--- config.mk ---
export PLATFORM = asap7
export DESIGN_NAME = regfile_write_queue
export DESIGN_NICKNAME = d
export VERILOG_FILES = /design/src/rtl/regfile_write_queue.sv
export SDC_FILE = /design/constraint.sdc
export NUM_CORES = 1
export LEC_CHECK = 0
export BUFFER_PORTS_ARGS = -buffer_cell BUFx2_ASAP7_75t_R
export CORE_ASPECT_RATIO = 1.1
export CORE_UTILIZATION = 58
export CORNER = TC
export DETAILED_ROUTE_END_ITERATION = 10
export PLACE_DENSITY_LB_ADDON = 0.05
export SETUP_SLACK_MARGIN = 2.0
export SLEW_MARGIN = 20
export SYNTH_ARGS = -nofsm -noshare
export SYNTH_HDL_FRONTEND = slang
export SYNTH_SLANG_ARGS = --single-unit
--- constraint.sdc ---
# times in ps, capacitances in fF
create_clock -name clk -period 350 [get_ports clk]
set_clock_uncertainty 15 [all_clocks]
set_input_delay 70 -clock clk [delete_from_list [all_inputs] [get_ports clk]]
set_output_delay 70 -clock clk [all_outputs]
set_load 10 [all_outputs]
--- src/rtl/regfile_write_queue.sv ---
// Write-back queue in front of the register file write port, with optional
// pending-write forwarding for rs/rt (enabled by defining RFWQ_FWD_EN).
module regfile_write_queue #(
    parameter int DEPTH = 4,
    parameter int DW    = 32,
    parameter int AW    = 5
) (
    input  logic                     clk,
    input  logic                     rst,
    input  logic                     in_valid,
    output logic                     in_ready,
    input  logic [AW-1:0]            in_addr,
    input  logic [DW-1:0]            in_data,
    output logic                     RegWrite,
    output logic [AW-1:0]            Waddr,
    output logic [DW-1:0]            WB,
    input  logic [AW-1:0]            rs,
    input  logic [AW-1:0]            rt,
    output logic                     fwd1_hit,
    output logic [DW-1:0]            fwd1_data,
    output logic                     fwd2_hit,
    output logic [DW-1:0]            fwd2_data,
    output logic [$clog2(DEPTH):0]   count
);

    localparam int PW = $clog2(DEPTH);
    localparam int CW = PW + 1;

    logic [AW-1:0] mem_addr [DEPTH];
    logic [DW-1:0] mem_data [DEPTH];
    logic [PW-1:0] rd_ptr;
    logic [PW-1:0] wr_ptr;
    logic          accept;
    logic          push;
    logic          pop;

    assign in_ready = (count != CW'(DEPTH));
    assign accept   = in_valid && in_ready;
    // $0 is hardwired: the handshake completes but nothing is stored
    assign push     = accept && (in_addr != '0);
    assign pop      = (count != '0);

    always_ff @(posedge clk) begin
        if (push) begin
            mem_addr[wr_ptr] <= in_addr;
            mem_data[wr_ptr] <= in_data;
        end
    end

    always_ff @(posedge clk or negedge rst) begin
        if (!rst) begin
            rd_ptr   <= '0;
            wr_ptr   <= '0;
            count    <= '0;
            RegWrite <= 1'b0;
            Waddr    <= '0;
            WB       <= '0;
        end else begin
            if (push) begin
                wr_ptr <= wr_ptr + PW'(1);
            end
            if (pop) begin
                rd_ptr <= rd_ptr + PW'(1);
                Waddr  <= mem_addr[rd_ptr];
                WB     <= mem_data[rd_ptr];
            end
            RegWrite <= pop;
            case ({push, pop})
                2'b10:   count <= count + CW'(1);
                2'b01:   count <= count - CW'(1);
                default: count <= count;
            endcase
        end
    end

`ifdef RFWQ_FWD_EN
    // Scan oldest to newest so the last match (newest) overrides earlier ones
    always_comb begin
        logic [PW-1:0] idx;
        fwd1_hit  = 1'b0;
        fwd1_data = '0;
        fwd2_hit  = 1'b0;
        fwd2_data = '0;
        idx       = rd_ptr;
        if (RegWrite && (rs != '0) && (Waddr == rs)) begin
            fwd1_hit  = 1'b1;
            fwd1_data = WB;
        end
        if (RegWrite && (rt != '0) && (Waddr == rt)) begin
            fwd2_hit  = 1'b1;
            fwd2_data = WB;
        end
        for (int i = 0; i < DEPTH; i++) begin
            idx = rd_ptr + PW'(i);
            if (CW'(i) < count) begin
                if ((rs != '0) && (mem_addr[idx] == rs)) begin
                    fwd1_hit  = 1'b1;
                    fwd1_data = mem_data[idx];
                end
                if ((rt != '0) && (mem_addr[idx] == rt)) begin
                    fwd2_hit  = 1'b1;
                    fwd2_data = mem_data[idx];
                end
            end
        end
    end
`else
    logic unused_lookup;
    assign unused_lookup = ^{rs, rt};
    assign fwd1_hit  = 1'b0;
    assign fwd1_data = '0;
    assign fwd2_hit  = 1'b0;
    assign fwd2_data = '0;
`endif

endmodule

# Word level (Yosys, flattened, before mapping)
# Memory sizes are Yosys's and may differ from the RTL's. A register that Yosys moved wholly into a read port is not among the register bits.
# Index checks and enable logic that the tools add are counted.
# classes
reduce_logical,7
addsub,4
n_mux,3
n_eq_ne,3
# ops
op,count
case mux 3 bit (2 select lines),1
nonzero test 5 bit,1
adder 2 x 1 -> 2 bit (second input constant),2
adder 3 x 1 -> 3 bit (second input constant),1
!= test 3 bit (second input constant),1
nonzero test 3 bit,1
subtractor 3 x 1 -> 3 bit (second input constant),1
equality test 2 x 1 -> 1 bit (second input constant),1
equality test 2 bit (second input constant),1
logical AND 1 bit,2
logical NOT 1 bit,2
two-way mux 1 bit,2
nonzero test 2 bit,1
# word_totals
mem_count,2
out_inout_bits,108
elab_cells,23
regBits,8
in_bits,50
mem_bits_rw,148
# mem_list
memory,depth,word_bits,rd,rd_ports_with_merged_regs,write_ports,line_no,rtl
mem_data,4,32,1,1,1,30,logic [DW-1:0] mem_data [DEPTH];
mem_addr,4,5,1,1,1,29,logic [AW-1:0] mem_addr [DEPTH];

# Longest topological paths before layout
# Gate-level depths: netlist of the first run.
# depth
word_depth,5
ltp_mapped,7
depth_no_buf,4

# Least setup slack after synthesis of the first run
# Ideal clock, no wire load.
# synth_path
kind,input -> register
start,input in_addr[4]
end,memory mem_addr[3][0]
path_stages,7
setup_ps,17.0
path_buffers,3
arrival_time_ps,269.3
path_slack_ps,48.7
cell_sequence,OR5x1 > OA211x2 > BUFx12f > NAND3x2 > BUFx12f > BUFx12f > AO21x2
# synth_via
elab_chain_cells,4
# synth_lines
element,line_no,rtl
from (decl),12,"input logic [AW-1:0] in_addr,"
nonzero test 5 bit,40,assign push = accept && (in_addr != '0);
logical AND 1 bit,40,
two-way mux 1 bit,44,if (push) begin
two-way mux 1 bit (implied by the code),45,mem_addr[wr_ptr] <= in_addr;
to (decl),29,
# No other way between the ends.

# Worst setup path after layout of the first run
# layout_path
start,register count[0]
end,output in_ready
# layout_via
elab_chain_cells,1
# layout_lines
element,line_no,rtl
from (decl),23,output logic [$clog2(DEPTH):0] count
from (signal assigned),69,2'b10: count <= count + CW'(1);
from (signal assigned),70,2'b01: count <= count - CW'(1);
from (signal assigned),71,default: count <= count;
!= test 3 bit,37,assign in_ready = (count != CW'(DEPTH));
to (decl),11,"output logic in_ready,"
# No other way between the ends.

==> results_dict.tcl, run 1 <==
set metrics [dict create \
    ctsResizeCount 0 \
    synth_top_area_cell "DFFHQNx1_ASAP7_75t_R" \
    cts-root-to-sink-buffers 2 \
    combinational_family_with_the_most_area_after_synthesis "compound AO/OA/AOI/OAI gates" \
    ys_seq_elements 193 \
    clk_transition_reported_paths_ps 20 \
    timing_max_transition_violations_final 0 \
    synth_compound_gate_area_share_pct 23.1 \
    finalHoldWorstSlack_ps 7.26 \
    setup.worst_path.start "count[0]" \
    crit_path_end_kind "output port" \
    drt-wirelength-per-cell_um 1.94 \
    timing.slew.headroom_pct 31.3 \
    route.final.wire_length_um 2510 \
    dp_hpwl_um 1530 \
    cts-root-buf "BUFx4_ASAP7_75t_R" \
    detailedRoute.firstIterationViolations 177 \
    final_period_minus_worst_setup_slack_ps 337 \
    synth_to_layout_area_growth_pct 8.94 \
    dr.pass1.iters 4 \
    grt_usage_pct 10.4 \
    final_critical_path_setup_slack_ps 12.6 \
    final_nets 1215 \
    final_min_period_over_clock_period_pct 96.4 \
    wirelength_m2_um 982 \
    ioPinCount 158 \
    start_util_pct 59.3 \
    post_route_cells_drive_above_1_share_pct 30.6 \
    maxClockFrequency_mhz 2960 \
    report.power.total_uw 3900 \
    leakagePower_uw 0.110 \
    cts_num_sinks 193 \
    tritoncts "built" \
    kind_of_cell_with_the_highest_combined_delay_on_the_critical_path "flip-flops" \
    grt_setup_unrepaired "false" \
    largest_cells_by_area_after_synthesis "DFFHQNx1_ASAP7_75t_R (32%), DFFASRHQNx1_ASAP7_75t_R (13%), BUFx2_ASAP7_75t_R (7.0%)" \
    place.gp.congestion 0.535 \
    critical_path_buffers_and_inverters 1 \
    synth_sequential_area_ratio_pct 44.8 \
    synth_most_common_cell "INVx1_ASAP7_75t_R" \
    cp_max_fo 4 \
    core_um2 227 \
    report.final.setup_viol 0 \
    cts-buffers-inserted 17 \
    routed-wl-m4_um 264 \
    crit_slowest_cell "DFFASRHQNx1_ASAP7_75t_R" \
    num_vias 9099 \
    detail_route.drc_violations 0 \
    cp-start-kind "flop" \
    synth_top_area_share_pct 32.1 \
    num_rows 58 \
    syn-cell-area_um2 134 \
    post_synth_fa_ha_maj_area_fraction_pct 0 \
    place.detailed.instances 1226 \
    dominantRegCellSynth "DFFHQNx1_ASAP7_75t_R" \
    synthCells 1042 \
    synth.yosys.warnings 1 \
    timing_worst_setup_path_type "flop to output port" \
    ctsHtreeMaxLevel 4 \
    antenna_violating_nets_post_route 0 \
    syn_area_per_cell_um2 0.129 \
    num-fill-cells 1317 \
    die-width_um 16.5 \
    final-hold-violation-count 0 \
    ir_worst_vdd_uv 7290 \
    synth_xor_area_share_pct 0.499 \
    gr-total-overflow 0 \
    cellPowerDensity_nw_per_um2 26600 \
    cp.required_ps 265 \
    num_antenna_cells 0 \
    via_cell_ratio 7.03 \
    rr_startpoint "count[0]" \
    die_area_um2 297 \
    netlist_top_cells_count "INVx1_ASAP7_75t_R (156), DFFHQNx1_ASAP7_75t_R (148), BUFx2_ASAP7_75t_R (129)" \
    timing_worst_slew_pin_value_ps 220 \
    grt_start_max_net_pins 94 \
    insertion_delay_ps 86 \
    asyncSetResetFlopFracSynth_pct 23.3 \
    routed-wl-m3_um 1180 \
    worst_setup_slack_post_dpl_ps -7.04 \
    grt_pass1_wl_um 4000 \
    port_buffers 81 \
    synth-simple-area-share_pct 16.5 \
    critPathMaxStageDelay_ps 69 \
    synth.lib_cells_used.distinct 27 \
    min_path_type "primary input to asynchronous set/reset pin" \
    final_cell_count_no_fill 1294 \
    arrival_ps 252 \
    outcome "finished clean" \
    cell_chain_of_the_critical_path "NAND2x1 -> OR2x2 -> BUFx2" \
    grt_pass1_vias 8370 \
    maxCapViolCount 0 \
    die_h_um 18.0 \
]
==> path summary, 6_finish.rpt <==
path	to	slack, ps	cells past startpoint
setup / recovery	in_ready	13	3
hold / removal	WB[29]	7	1
setup reg to reg	mem_data[2][30]	32	5
hold reg to reg	mem_data[3][14]	50	2
max in group asynchronous	WB[11]	258	1
min in group clk	mem_data[0][28]	10	3
==> placed cells by master (no fill, tap or decap), types with 56 or more instances in the layout <==
cell                  count
NAND2x1_ASAP7_75t_R      75
DFFHQNx1_ASAP7_75t_R    148
INVx1_ASAP7_75t_R       153
OA211x2_ASAP7_75t_R      76
TIELOx1_ASAP7_75t_R      66
AND4x1_ASAP7_75t_R       74
AO21x1_ASAP7_75t_R       93
BUFx2_ASAP7_75t_R       118
AO21x2_ASAP7_75t_R       56
==> logic make-up after synthesis <==
group | Yosys count
XOR/XNOR | 4
AND/OR/NAND/NOR | 235
flip-flops | 193
AO/OA/AOI/OAI | 301
other | 2
buffers and inverters | 307
==> registers in the layout, summed over array words and instances, names as in the netlist <==
register	count
mem_data	128
WB	32
mem_addr	20
Waddr	5
count	3
rd_ptr	2
wr_ptr	2
RegWrite	1
==> stage by stage <==
| step | util, % | setup TNS (ps) | cell area, um^2 |
|---|---|---|---|
| final | 64.6 | 0 | 146 |
| after CTS | 64.6 | 0 | 146 |
| after global routing | 64.6 | 0 | 146 |
| after floorplan | - | 0 | 139 |
| after global placement | 61.0 | -35.4 | 138 |
| after detailed placement | 61.0 | -96.6 | 138 |
==> cell type report <==
type | count | area [um^2] | share of cell area (%)
Clock inverter | 8 | 0.991 | 0.677
Sequential cell | 193 | 60.2 | 41.1
Multi-Input combinational cell | 540 | 53.9 | 36.8
Inverter | 156 | 6.87 | 4.69
Tie cell | 111 | 4.86 | 3.31
Tap cell | 116 | 3.38 | 2.31
Clock buffer | 24 | 4.59 | 3.14
Timing Repair Buffer | 146 | 11.7 | 7.96
==> where the power goes <==
group | total (uW) | switching, uW | leakage, uW | internal (uW)
registers | 1430 | 186 | 0.0421 | 1240
clock network | 529 | 248 | 0.00773 | 281
logic | 1940 | 1080 | 0.0599 | 857
total | 3900 | 1520 | 0.110 | 2380
==> timing repair <==
| action | in CTS | in global routing |
|---|---|---|
| setup endpoints to repair | 0 | 1 |
| setup buffers | 0 | 1 |
| hold endpoints to repair | 68 | 0 |
| hold buffers | 35 | 0 |
==> routing by layer <==
metal	vias up	share of wire, %	GRT usage, %
M5	0	3.3	2.72
M3	526	47	20.3
M6	0	0	0
M1	3528	-	-
M2	4952	39	25.1
M7	-	0	0
M4	93	11	3.15
(Power assumes the default switching activity.)
==> run 2: changes to the inputs <==
--- a/config.mk
+++ b/config.mk
@@ -7,9 +7,11 @@
 export LEC_CHECK = 0
 export BUFFER_PORTS_ARGS = -buffer_cell BUFx2_ASAP7_75t_R
 export CORE_ASPECT_RATIO = 1.1
+export CORE_MARGIN = 0.75
 export CORE_UTILIZATION = 58
 export CORNER = TC
 export DETAILED_ROUTE_END_ITERATION = 10
+export GPL_TIMING_DRIVEN = 0
 export PLACE_DENSITY_LB_ADDON = 0.05
 export SETUP_SLACK_MARGIN = 2.0
 export SLEW_MARGIN = 20
==> constraint.sdc (replaced) <==
# times in ps, capacitances in fF
create_clock -name clk -period 330 [get_ports clk]
set_clock_uncertainty 15 [all_clocks]
set_input_delay 66 -clock clk [delete_from_list [all_inputs] [get_ports clk]]
set_output_delay 66 -clock clk [all_outputs]
set_load 10 [all_outputs]
==> run 2 against run 1 <==
  * Sequential power rose by 6%
  * Die area down 5.7%
  * Flip-flop and latch count stayed put
  * Power up 9.6%
  * Sequential share of layout area decreased by 3.0 points
  * Worst hold slack worse by 6.2 ps
  * Combinational power grew 13%
  * Setup slack improved by 4.6 ps
  * Global-route usage up 1.9 points
  * Critical path type is now flop to flop
  * Largest cell class unchanged
  * Highest routed layer unchanged
==> results_dict.tcl, run 2 (synthesis gave the netlist of run 1 again) <==
set metrics [dict create \
    outcome "finished clean" \
    cellPowerDensity_nw_per_um2 27100 \
    dp_hpwl_um 1920 \
    route.final.wire_length_um 2810 \
    layout_commonest_cell "BUFx2_ASAP7_75t_R" \
    drt-wirelength-per-cell_um 1.98 \
    setup.worst_path.start "wr_ptr[1]" \
    crit_slowest_cell "DFFASRHQNx1_ASAP7_75t_R" \
    grt_pass1_vias 8931 \
    num-fill-cells 1236 \
    cts-root-to-sink-buffers 2 \
    maxClockFrequency_mhz 3200 \
    min_path_type "primary input to asynchronous set/reset pin" \
    dr.pass1.iters 3 \
    report.power.total_uw 4270 \
    num_rows 58 \
    kind_of_cell_with_the_highest_combined_delay_on_the_critical_path "buffers and inverters" \
    grt_start_max_net_pins 46 \
    detail_route.drc_violations 0 \
    r2r_slack_ps 17 \
    die_h_um 17.5 \
    final-hold-violation-count 0 \
    final_nets 1342 \
    final_period_minus_worst_setup_slack_ps 313 \
    timing_worst_setup_path_type "flop to flop" \
    num_vias 9657 \
    layout_common_cells "BUFx2_ASAP7_75t_R (247), INVx1_ASAP7_75t_R (156), DFFHQNx1_ASAP7_75t_R (148)" \
    gr-total-overflow 0 \
    critPathMaxStageDelay_ps 80 \
    die-width_um 16.0 \
    clk_transition_reported_paths_ps 20 \
    num_antenna_cells 0 \
    critical_path.most_common_cell "BUFx2_ASAP7_75t_R" \
    grt_usage_pct 12.3 \
    cp-start-kind "flop" \
    core_um2 227 \
    arrival_ps 378 \
    final_cell_count_no_fill 1421 \
    top_register "mem_data" \
    grt_setup_unrepaired "false" \
    report.final.setup_viol 0 \
    timing.slew.headroom_pct 30.9 \
    cp_max_fo 10 \
    rr_startpoint "wr_ptr[1]" \
    grt_pass1_wl_um 4410 \
    insertion_delay_ps 88 \
    largest_register_ffs 128 \
    post_route_cells_drive_above_1_share_pct 37.1 \
    place.detailed.instances 1348 \
    place.gp.congestion 0.564 \
    via_cell_ratio 6.80 \
    port_buffers 81 \
    multiInputGateArea_um2 53.9 \
    die_area_um2 280 \
    tritoncts "built" \
    postPlaceCellArea_um2 149 \
    ioPinCount 158 \
    maxCapViolCount 0 \
    ctsHtreeMaxLevel 4 \
    detailedRoute.firstIterationViolations 216 \
    antenna_violating_nets_post_route 0 \
    cts-buffers-inserted 17 \
    cp.required_ps 396 \
    crit_path_end_kind "flop" \
    ir_worst_vdd_uv 7770 \
    timing_max_transition_violations_final 0 \
    timing_worst_slew_pin_value_ps 221 \
    synth_to_layout_area_growth_pct 17.4 \
    critical_path_buffers_and_inverters 3 \
    biggestRegsByFlops "mem_data (128), WB (32), mem_addr (20)" \
    cts-root-buf "BUFx4_ASAP7_75t_R" \
    seqCellArea_um2 60.2 \
    cts_num_sinks 193 \
    start_util_pct 59.3 \
    final_min_period_over_clock_period_pct 94.8 \
    leakagePower_uw 0.127 \
    finish.instance_area_um2 158 \
    cell_chain_of_the_critical_path "INVx1 -> AND2x2 -> BUFx2 -> BUFx2 -> AOI21x1 -> AO21x1" \
]
## run 2: cell count changes in the layout (fill, tap and decap cells not counted), sizes merged
cell	before	now
BUF	170	295
CKINVDC	1	4
INV	163	162
## run 2: power by group
part / switching (uW) / total (uW) / leakage [uW] / internal [uW]
combinational: 1210 / 2190 / 0.0767 / 986
sequential: 196 / 1510 / 0.0421 / 1320
clock: 272 / 566 / 0.00782 / 294
total: 1670 / 4270 / 0.127 / 2600
## run 2: worst paths after layout
| check | to | depth (start not counted) |
|---|---|---|
| max | mem_data[2][24] | 6 |
| max reg2reg | mem_data[2][24] | 6 |
| max in group asynchronous | WB[8] | 1 |
| min reg2reg | mem_data[3][15] | 2 |
| min | WB[29] | 1 |
| min in group clk | mem_data[0][27] | 3 |
## run 2: through the flow
step | setup slack [ps] | hold WS [ps] | TNS [ps] | util [%]
final | 17.2 | 1.10 | 0 | 69.6
after global placement | -9.91 | 49.5 | -418 | 65.5
after detailed placement | -9.49 | 49.6 | -418 | 65.5
after floorplan | 32.7 | 29.8 | 0 | -
after global routing | 8.14 | 1.68 | 0 | 69.6
after CTS | 3.82 | 5.15 | 0 | 69.6
## run 2: area by class of cell
cell class                      count  area share [%]
Buffer                            150            8.46
Clock buffer                       22            2.79
Tie cell                          111            3.08
Sequential cell                   193            38.1
Inverter                          156            4.32
Timing Repair Buffer              123            5.76
Tap cell                          116            2.14
Clock inverter                     10            1.15
Multi-Input combinational cell    540            34.1
## run 2: metal layers
layer	GRT usage (%)	wire length (um)	vias up
M1	-	-	3782
M2	29.2	1110	5167
M3	25.4	1340	604
M4	2.72	280	104
M5	2.84	77	0
M6	0	0	0
M7	0	0	-
## run 2: repair_timing
action	in CTS	in global routing
pin swaps	1	1
resized for setup	3	1
hold endpoints to repair	75	1
setup endpoints to repair	1	2
hold buffers	38	1
setup buffers	3	0
